File: config.mk
export PLATFORM = asap7
export DESIGN_NAME = arm_fetch
export DESIGN_NICKNAME = d
export VERILOG_FILES = /design/src/rtl/arm_pkg.sv /design/src/rtl/arm_fetch_fifo.sv /design/src/rtl/arm_fetch.sv
export SDC_FILE = /design/constraint.sdc
export NUM_CORES = 1
export LEC_CHECK = 0
export BUFFER_PORTS_ARGS = -buffer_cell BUFx2_ASAP7_75t_R
export CAP_MARGIN = 15
export CORE_MARGIN = 0.5
export CORE_UTILIZATION = 35
export CORNER = WC
export CTS_CLUSTER_SIZE = 10
export DETAILED_ROUTE_END_ITERATION = 10
export SYNTH_ARGS = -nofsm -noshare
export SYNTH_HDL_FRONTEND = slang
export SYNTH_SLANG_ARGS = --single-unit
File: constraint.sdc
# times in ps, capacitances in fF
create_clock -name clk -period 700 [get_ports clk]
set_input_delay 175 -clock clk [delete_from_list [all_inputs] [get_ports clk]]
set_output_delay 175 -clock clk [all_outputs]
set_load 3 [all_outputs]
File: src/rtl/arm_pkg.sv
// arm_pkg: constants and fetch FSM state type shared by the fetch stage.
package arm_pkg;
  localparam logic [31:0] RESET_PC_DEFAULT = 32'h0000_0000;
  localparam logic [31:0] WORD_BYTES = 32'd4;
  typedef enum logic {RUN, DRAIN} fetch_state_e;
endpackage

File: src/rtl/arm_fetch_fifo.sv
// arm_fetch_fifo: synchronous prefetch FIFO with flush and occupancy count (DEPTH must be a power of 2).
module arm_fetch_fifo #(
  parameter int W = 64,
  parameter int DEPTH = 4
) (
  input  logic                      clk,
  input  logic                      rst,
  input  logic                      i_flush,
  input  logic                      i_push,
  input  logic [W-1:0]              i_data,
  input  logic                      i_pop,
  output logic [W-1:0]              o_data,
  output logic                      o_empty,
  output logic [$clog2(DEPTH):0]    o_count
);
  localparam int AW = $clog2(DEPTH);
  logic [W-1:0] r_mem [DEPTH];
  logic [AW-1:0] r_wr, r_rd;
  logic [AW:0] r_cnt;
  assign o_data = r_mem[r_rd];
  assign o_empty = r_cnt == '0;
  assign o_count = r_cnt;
  always_ff @(posedge clk)
    if (i_push && !i_flush) r_mem[r_wr] <= i_data;
  always_ff @(posedge clk)
    if (rst || i_flush) begin
      r_wr <= '0;
      r_rd <= '0;
      r_cnt <= '0;
    end else begin
      r_wr <= r_wr + AW'(i_push);
      r_rd <= r_rd + AW'(i_pop);
      r_cnt <= r_cnt + (AW+1)'(i_push) - (AW+1)'(i_pop);
    end
  always_ff @(posedge clk)
    if (!rst && !i_flush) begin
      assert (!(i_push && !i_pop && r_cnt == (AW+1)'(DEPTH)));
      assert (!(i_pop && !i_push && o_empty));
    end
endmodule

File: src/rtl/arm_fetch.sv
// arm_fetch: fetch PC, credit-limited instruction reads, prefetch FIFO and redirect squashing.
// Define ARM_FETCH_BYPASS_EN to hand a response straight to the decoder when the FIFO is empty.
module arm_fetch import arm_pkg::*; #(
  parameter int          FIFO_DEPTH = 4,
  parameter logic [31:0] RESET_PC = RESET_PC_DEFAULT
) (
  input  logic        clk,
  input  logic        reset,
  output logic        imem_req,
  output logic [31:0] imem_addr,
  input  logic        imem_gnt,
  input  logic        imem_rvalid,
  input  logic [31:0] imem_rdata,
  input  logic        redirect_valid,
  input  logic [31:0] redirect_pc,
  output logic        inst_valid,
  input  logic        inst_ready,
  output logic [31:0] inst,
  output logic [31:0] inst_pc
);
  localparam int CW = $clog2(FIFO_DEPTH) + 1;
  localparam logic [CW-1:0] MAXC = CW'(FIFO_DEPTH);
  fetch_state_e r_state;
  logic [31:0] r_fetch_pc, r_ret_pc, w_redir_pc;
  logic [CW-1:0] r_outst, r_squash, w_count, w_outst_nxt, w_squash_nxt;
  logic [63:0] w_head;
  logic w_empty, w_grant, w_take, w_bypass, w_push, w_pop;
  assign w_redir_pc = {redirect_pc[31:2], 2'b00};
  assign imem_req = !reset && r_state == RUN && !redirect_valid && ({1'b0, r_outst} + {1'b0, w_count} < {1'b0, MAXC});
  assign imem_addr = r_fetch_pc;
  assign w_grant = imem_req && imem_gnt;
  assign w_take = imem_rvalid && r_squash == '0;
`ifdef ARM_FETCH_BYPASS_EN
  assign w_bypass = w_take && w_empty && inst_ready && !redirect_valid;
`else
  assign w_bypass = 1'b0;
`endif
  assign w_push = w_take && !w_bypass && !redirect_valid;
  assign inst_valid = !redirect_valid && (!w_empty || w_bypass);
  assign w_pop = inst_valid && inst_ready && !w_empty;
  assign inst = w_bypass ? imem_rdata : w_empty ? '0 : w_head[63:32];
  assign inst_pc = w_bypass ? r_ret_pc : w_empty ? '0 : w_head[31:0];
  // A redirect marks every read still in flight after this edge as stale.
  assign w_outst_nxt = r_outst + CW'(w_grant) - CW'(imem_rvalid);
  assign w_squash_nxt = redirect_valid ? w_outst_nxt : r_squash - CW'(imem_rvalid && r_squash != '0);
  arm_fetch_fifo #(.W(64), .DEPTH(FIFO_DEPTH)) u_fifo (
    .clk     (clk),
    .rst     (reset),
    .i_flush (redirect_valid),
    .i_push  (w_push),
    .i_data  ({imem_rdata, r_ret_pc}),
    .i_pop   (w_pop),
    .o_data  (w_head),
    .o_empty (w_empty),
    .o_count (w_count)
  );
  always_ff @(posedge clk)
    if (reset) begin
      r_state <= RUN;
      r_fetch_pc <= RESET_PC;
      r_ret_pc <= RESET_PC;
      r_outst <= '0;
      r_squash <= '0;
    end else begin
      r_state <= w_squash_nxt != '0 ? DRAIN : RUN;
      r_outst <= w_outst_nxt;
      r_squash <= w_squash_nxt;
      r_fetch_pc <= redirect_valid ? w_redir_pc : w_grant ? r_fetch_pc + WORD_BYTES : r_fetch_pc;
      r_ret_pc <= redirect_valid ? w_redir_pc : w_take ? r_ret_pc + WORD_BYTES : r_ret_pc;
    end
  always_ff @(posedge clk)
    if (!reset) begin
      assert (w_outst_nxt <= MAXC && !(imem_rvalid && r_outst == '0));
      assert (w_squash_nxt <= w_outst_nxt);
    end
endmodule

# Word level (Yosys, flattened, before mapping)
# Memory sizes are Yosys's and may differ from the RTL's. A register that Yosys moved wholly into a read port is not among the register bits.
# Index checks and enable logic that the tools add are counted.
# totals
latch_bits	0
in_bits	70
rom_bits	0
reg_bits	78
memories	1
mem_bits_rw	256
# op_classes
n_bitwise	1
n_reduce_logical	22
n_mux	11
n_eq_ne	0
magnitude_cmp	1
shift	0
add_sub_neg	10
mul	0
n_div	0
# memory_table
memory	words	width	read_ports	rd_clocked_by_memory_dff	wr	line	rtl
u_fifo.r_mem	4	64	1	1	1	arm_fetch_fifo.sv:17	logic [W-1:0] r_mem [DEPTH];
# op_table
op	count
$mux 32	6
$add 32x3->32 const B	2
$logic_and 1x1->1	11
$sub 3x1->3	3
$add 3x1->3	2
$logic_not 3->1	2
$reduce_bool 3->1	2
$add 2x1->2	2
$add 3x3->4	1
$lt 4x3->1 const B	1
$reduce_bool 2->1	2
$logic_not 1->1	3
$mux 1	3
$mux 3	1
$mux 2	1
$reduce_or 2->1	1
$logic_or 1x1->1	1
$not 1->1	1

# Longest topological paths before layout
# Gate-level depths: netlist (run 1).
# logic_depth
word_depth	10
depth_mapped	13

# Hierarchy
# A second synthesis (run 1) with hierarchy kept.
# hier_totals
hier_cells	2166
area_unflattened_um2	257.410
# modules_own_cells
module	area_each_um2	cells_each	instances
arm_fetch_fifo	189.205	1571	1
arm_fetch	68.205	595	1

# Worst setup path after synthesis (run 1)
# No wires, ideal clock.
# synth_timing
path_type	input to register
start	input port reset
end	register r_state
n_path_buf	2
path_slack_ps	-26.9
path_stages	13
arrival_ps	716.9
required_time_ps	689.9
cell_sequence	BUFx2 OR2x2 AO211x2 INVx1 BUFx2 AND3x1 OAI21x1 FAx1 XOR2x2 XNOR2x2 AND2x2 AO211x2 OR3x1
# synth_between
elab_chain_cells	10
# synth_rtl
element	line	rtl
start, declared	arm_fetch.sv:8	input logic reset,
$logic_not 1->1	-	
$logic_and 1x1->1 (3 in a row)	arm_fetch.sv:29	assign imem_req = !reset && r_state == RUN && !redirect_valid && ({1'b0, r_outst} + {1'b0, w_count} < {1'b0, M ...
net imem_req	arm_fetch.sv:9	output logic imem_req,
$logic_and 1x1->1	arm_fetch.sv:31	assign w_grant = imem_req && imem_gnt;
$add 3x1->3	arm_fetch.sv:44	assign w_outst_nxt = r_outst + CW'(w_grant) - CW'(imem_rvalid);
$sub 3x1->3	arm_fetch.sv:44	
$mux 3	arm_fetch.sv:45	assign w_squash_nxt = redirect_valid ? w_outst_nxt : r_squash - CW'(imem_rvalid && r_squash != '0);
$reduce_bool 3->1	arm_fetch.sv:65	r_state <= w_squash_nxt != '0 ? DRAIN : RUN;
$mux 1	arm_fetch.sv:65	
end signal, assigned	arm_fetch.sv:65	
end, declared	arm_fetch.sv:23	fetch_state_e r_state;
# The timed path passes the listed nets, and every way through them passes these cells.
# A chain may end at the register's enable or synchronous reset.

==> impl_metrics.toml, run 1 <==
[worst_setup_path]
r2r_cells = 11
crit_type = "register to primary output"
rr_startpoint = "r_outst[0]"
crit_path_end_kind = "primary output"
worstPathMaxFanout = 28
arrival_ps = 502
required_ps = 525
r2r_setup_slack_ps = 116
cp-start-kind = "register"
reg2reg_to = "r_state"

[sta]
tightest_slew_ps = 213
rsz0062_at_grt = "no"
timing.hold.ws_ps = 85.9
timing.final.crit_period_ps = 677
maxSlewHeadroom_pct = 33.5
finClkSkew_ps = 13.3
drv_slew = 0
final-hold-violation-count = 0
setup_viol = 0
fin_crit_sh_pct = 96.7
fin_ws_ps = 23.4
fmax_mhz = 1480
fin_setup_tns_ps = 0

[power_and_ir_drop]
pwr_density_cell_nw_per_um2 = 5600
power_uw = 1470
ir_worst_vdd_v = 0.00224
power_leakage_uw = 3.46

[synthesis]
yosysSeqAreaShare_pct = 39.4
ys.flop_type = "DFFHQNx1"
synth_cells = 1911
yosysUniqueCellTypes = 36
syn_area_um2 = 238
async_flop_share_pct = 0
ys_ff_latch = 322
synth.avg_cell_area_um2 = 0.125
ys_warn_count = 1

[hold_path]
hp-start = "redirect_pc[3]"
hold_path_depth = 3
holdCritPathClass = "input port to register"
hold_path_end = "r_ret_pc[3]"

[cts]
clk_pin_slew_ps = 16
clk_path_buf_depth = 3
clock_latency_ps = 132
ctsHoldBuffers = 0
cts_tree = "built"
clkSinkCount = 322
cts_made_buffers = 38
root_buffer = "BUFx8"
htreeDepth = 2

[global_routing]
overflow = 0
grt_max_degree = 75
grt_pass1_wl_um = 7990
grt_pass1_vias = 15300
grt_usage_pct = 8.32

[routing]
dr_wl_m3_um = 2430
ant_nets = 0
drt-m2-wl_um = 2200
wl_um = 5160
viasPerCell = 7.42
drt_iter0_markers = 316
drt-pass1-iter-count = 4
via_count = 16600
wire_per_inst_um = 2.31
wl_m4_um = 430
drc = 0

[floorplanning]
die_h_um = 27.1
die_area_um2 = 734
die_x_um = 27.1
core_area_um2 = 675
pin_count = 168
std_cell_rows = 96
initial_core_util_pct = 35.3

[cells_and_area]
final_cell_area_um2 = 262
drive_above_1_share_pct = 40.8
nNetsFinal = 2058
antenna_cells = 0
area_delta_synth_final_pct = 10.0

[placement]
post-place-ws_ps = 31.0
dpl-instance-area_um2 = 249
dpl.hpwl_um = 3420
portBuffers = 161
gp_congestion = 0.555

[outcome]
status = "complete, no violations"

[run]
drv_cap = 0
through the flow:
stage | std cells | utilization (%)
2_1_floorplan | 1914 | -
3_3_place_gp | 2186 | 36.9
3_5_place_dp | 2186 | 36.9
4_1_cts | 2234 | 38.8
5_1_grt | 2235 | 38.9
6_report | 2235 | 38.9
repair_timing:
| item | 4_1_cts | 5_1_grt |
|---|---|---|
| setup buffers | 0 | 1 |
| gates resized for setup | 6 | 11 |
| setup endpoints to repair | 13 | 62 |
| pin swaps | 0 | 5 |
routing by layer:
metal / GRT usage (%) / up-vias / part of all wire, %
M4: 1.93 / 112 / 8.3
M2: 20.9 / 9142 / 43
M6: 0 / 0 / 0
M5: 1.43 / 0 / 2.0
M1: - / 6534 / -
M7: 0 / - / 0
M3: 16.3 / 805 / 47
area by class of cell:
cell class                 count  area, um^2
clock buffer                  44        11.9
clock inverter                 4       0.991
fill                        3192         412
inverter                     194        8.53
multi-input combinational   1215         123
sequential                   322        93.9
tap                          241        7.03
tie                            4       0.175
timing repair buffer         211        17.1
logic make-up (layout without fill, tap and decap cells):
kind of cell             Yosys count  in the layout  synth area share [%]
AO/OA/AOI/OAI                    575            575                  26.3
XOR/XNOR                          22             22                  1.48
adder cells (fa/ha/maj)            2              2                 0.171
buffers and inverters            373            453                  9.15
flip-flops                       322            322                  39.4
other                              1              4                0.0183
AND/OR/NAND/NOR                  616            616                  23.5
worst max-delay path by stage:
stage	from	slack [ps]	to	depth (start not counted)
floorplan	reset	2	r_state	13
global placement	reset	34	r_state	11
detailed placement	reset	31	r_state	11
CTS	u_fifo.o_count[1]	5	inst_pc[13]	4
global route	r_outst[0]	1	imem_req	5
finish	u_fifo.r_rd[0]	23	inst[24]	5
sequential cells by signal, summed over array words and instances, names as in the netlist:
| signal | count |
|---|---|
| u_fifo.r_mem | 248 |
| r_squash | 3 |
| u_fifo.r_rd | 2 |
| u_fifo.r_wr | 2 |
| u_fifo.o_count | 3 |
| r_outst | 3 |
| r_ret_pc | 30 |
| r_state | 1 |
| imem_addr | 30 |
cell usage after synthesis (2+ instances only):
| master | number | area share, % |
|---|---|---|
| AOI21x1 | 45 | 2.2 |
| OR2x2 | 14 | 0.51 |
| INVx1 | 194 | 3.6 |
| AO22x1 | 5 | 0.28 |
| BUFx4f | 2 | 0.098 |
| OAI21x1 | 17 | 0.83 |
| NAND3x1 | 3 | 0.20 |
| DFFHQNx1 | 322 | 39 |
| AOI211x1 | 3 | 0.22 |
| OA21x2 | 275 | 12 |
| NOR3x1 | 11 | 0.74 |
| OR3x1 | 49 | 1.8 |
| XOR2x2 | 7 | 0.47 |
| NAND2x1 | 326 | 12 |
| BUFx2 | 171 | 5.2 |
| FAx1 | 2 | 0.17 |
| BUFx6f | 2 | 0.12 |
| XNOR2x2 | 15 | 1.0 |
| AO21x1 | 50 | 1.8 |
| AO211x2 | 3 | 0.29 |
| AND4x1 | 12 | 0.51 |
| BUFx3 | 4 | 0.15 |
| OA211x2 | 141 | 6.9 |
| AO32x1 | 22 | 1.1 |
| AND2x2 | 92 | 3.4 |
| OR5x1 | 9 | 0.44 |
| AO221x1 | 9 | 0.55 |
| AND5x1 | 12 | 0.59 |
| OR4x1 | 21 | 0.90 |
| AND3x1 | 39 | 1.4 |
| OAI22x1 | 2 | 0.12 |
| NOR2x1 | 28 | 1.0 |
power by group:
group	switching, uW	internal, uW
logic	150	207
registers	56.0	594
clock network	176	282
total	382	1080
cell usage in the layout (no fill, tap or decap), drive strengths merged:
master and instances:
AO32 22, OA22 1, DFFHQN 322, AO211 3
OAI21 17, TIELO 4, NAND2 326, AND2 92
XOR2 7, NOR3 11, OA211 141, OR5 9
AO21 50, CKINVDC 2, OA21 275, NAND3 3
OR4 21, AOI21 45, AO22 5, AND5 12
AND4 12, FA 2, BUF 255, XNOR2 15
OR2 14, AO222 1, AND3 39, AO221 9
OA31 1, OAI22 2, OR3 49, NOR2 28
INV 196, AOI211 3
worst max-delay path, cell delays in order (launching register included):
cell and delay (ps):
DFFHQNx3 135, BUFx12f 53, BUFx12f 38, OA211x2 56, OA21x2 41, BUFx2 38
(Power assumes the default switching activity.)
==> run 2, diff against run 1 <==
--- a/config.mk
+++ b/config.mk
@@ -8,10 +8,12 @@
 export BUFFER_PORTS_ARGS = -buffer_cell BUFx2_ASAP7_75t_R
 export CAP_MARGIN = 15
 export CORE_MARGIN = 0.5
-export CORE_UTILIZATION = 35
+export CORE_UTILIZATION = 50
 export CORNER = WC
 export CTS_CLUSTER_SIZE = 10
 export DETAILED_ROUTE_END_ITERATION = 10
+export PLACE_DENSITY_LB_ADDON = 0.1
 export SYNTH_ARGS = -nofsm -noshare
 export SYNTH_HDL_FRONTEND = slang
 export SYNTH_SLANG_ARGS = --single-unit
+export TNS_END_PERCENT = 10
==> run 2 against run 1 <==
Clock power increased by 4%. Maximum frequency shrank 1.8%. Power increased by 0.84%.
==> impl_metrics.toml, run 2 (synthesized netlist as in run 1, its figures left out) <==
[worst_setup_path]
cp-start-kind = "register"
arrival_ps = 514
reg2reg_to = "u_fifo.r_mem[2][37]"
cp-startpoint = "u_fifo.r_rd[0]"
rr_startpoint = "r_squash[0]"
r2r_cells = 6
crit_path_end_kind = "primary output"
required_ps = 525
crit_path_end = "inst[2]"
worstPathMaxFanout = 44
r2r_setup_slack_ps = 102
crit_type = "register to primary output"

[cells_and_area]
multi_input_area_um2 = 123
seqCellArea_um2 = 94.0
nNetsFinal = 2050
utilization_pct = 55.1
final_cell_area_um2 = 259
area_delta_synth_final_pct = 8.68
fillers = 2482
regMostFlops = "u_fifo.r_mem"
antenna_cells = 0
drive_above_1_share_pct = 40.7
final_common_cell = "NAND2x1"
layout_common_cells = "326 x NAND2x1, 319 x DFFHQNx1, 275 x OA21x2, 191 x INVx1, 186 x BUFx2"
largest_reg_flops = 248

[global_routing]
grt_pass1_wl_um = 7680
overflow = 0
grt_max_degree = 74
grt_pass1_vias = 15000
grt_usage_pct = 11.1

[floorplanning]
initial_core_util_pct = 50.7
std_cell_rows = 80
core_area_um2 = 470
die_x_um = 22.8
pin_count = 168
die_h_um = 22.8
die_area_um2 = 521

[routing]
viasPerCell = 7.67
drt-pass1-iter-count = 4
ant_nets = 0
wl_um = 4930
wire_per_inst_um = 2.29
drc = 0
via_count = 16500
drt_iter0_markers = 387

[run]
drv_cap = 0

[placement]
post-place-ws_ps = 9.70
dpl.hpwl_um = 3180
dpl-instance-area_um2 = 246
portBuffers = 161
gp_congestion = 0.558

[cts]
htreeDepth = 2
postCtsSetupBuffers = 0
cts_made_buffers = 38
clk_pin_slew_ps = 16
root_buffer = "BUFx8"
ctsHoldBuffers = 0
clkSinkCount = 322
clock_latency_ps = 130
cts_tree = "built"
clk_path_buf_depth = 3

[sta]
maxSlewHeadroom_pct = 31.3
final-hold-violation-count = 0
rsz0062_at_grt = "yes"
fin_ws_ps = 10.7
tightest_slew_ps = 220
timing.final.crit_period_ps = 689
fin_crit_sh_pct = 98.5
fmax_mhz = 1450
fin_setup_tns_ps = 0
setup_viol = 0
finClkSkew_ps = 11.9
drv_slew = 0

[power_and_ir_drop]
ir_worst_vdd_v = 0.00403
power_leakage_uw = 3.43
power_uw = 1480
pwr_density_cell_nw_per_um2 = 5710

[hold_path]
holdCritPathClass = "input port to register"

[outcome]
status = "complete, no violations"
[run 2: changes by cell type in the layout (fill, tap and decap cells not counted), sizes merged]
| cell | change |
|---|---|
| BUF | -4 |
| CKINVDC | -1 |
| INV | -2 |
[run 2: layout make-up]
type,instances,share of cell area [%]
Clock buffer,48,4.99
Clock inverter,1,0.124
Inverter,194,3.29
Multi-Input combinational cell,1215,47.3
Sequential cell,322,36.3
Tap cell,160,1.80
Tie cell,4,0.0675
Timing Repair Buffer,203,6.13
[run 2: repair_timing]
action / 4_1_cts / 5_1_grt
setup endpoints to repair: 43 / 61
resized for setup: 7 / 4
hold endpoints to repair: 0 / 0
[run 2: worst max-delay path, stage by stage (launching register included)]
cell and delay [ps]:
DFFHQNx3 151, BUFx6f 76, OA211x2 68, OA21x2 38, BUFx2 37
[run 2: power breakdown]
group	total, uW	switching (uW)	internal [uW]
Combinational	357	148	206
Sequential	651	55.7	594
Clock	473	172	301
[run 2: stage by stage]
step / hold slack [ps] / instances
finish: 84.2 / 2147
global route: 77.4 / 2147
CTS: 79.5 / 2147
global placement: 96.5 / 2098
floorplan: 94.6 / 1914
detailed placement: 96.6 / 2098
[run 2: worst min path at each step]
stage / from / end / depth (start not counted)
after floorplan: u_fifo.r_mem[1][33] / u_fifo.r_mem[1][33] / 2
after global placement: u_fifo.r_mem[1][56] / u_fifo.r_mem[1][56] / 2
after detailed placement: u_fifo.r_mem[1][43] / u_fifo.r_mem[1][43] / 2
after CTS: redirect_pc[3] / r_ret_pc[3] / 3
after global routing: redirect_pc[3] / r_ret_pc[3] / 3
final: redirect_pc[3] / r_ret_pc[3] / 3
[run 2: metal layers]
layer	up-vias	routed length, um	global-route usage, %
M1	6519	-	-
M2	9004	2070	26.9
M3	817	2370	22.4
M4	130	378	2.88
M5	0	111	1.96
M6	0	0	0
M7	-	0	0
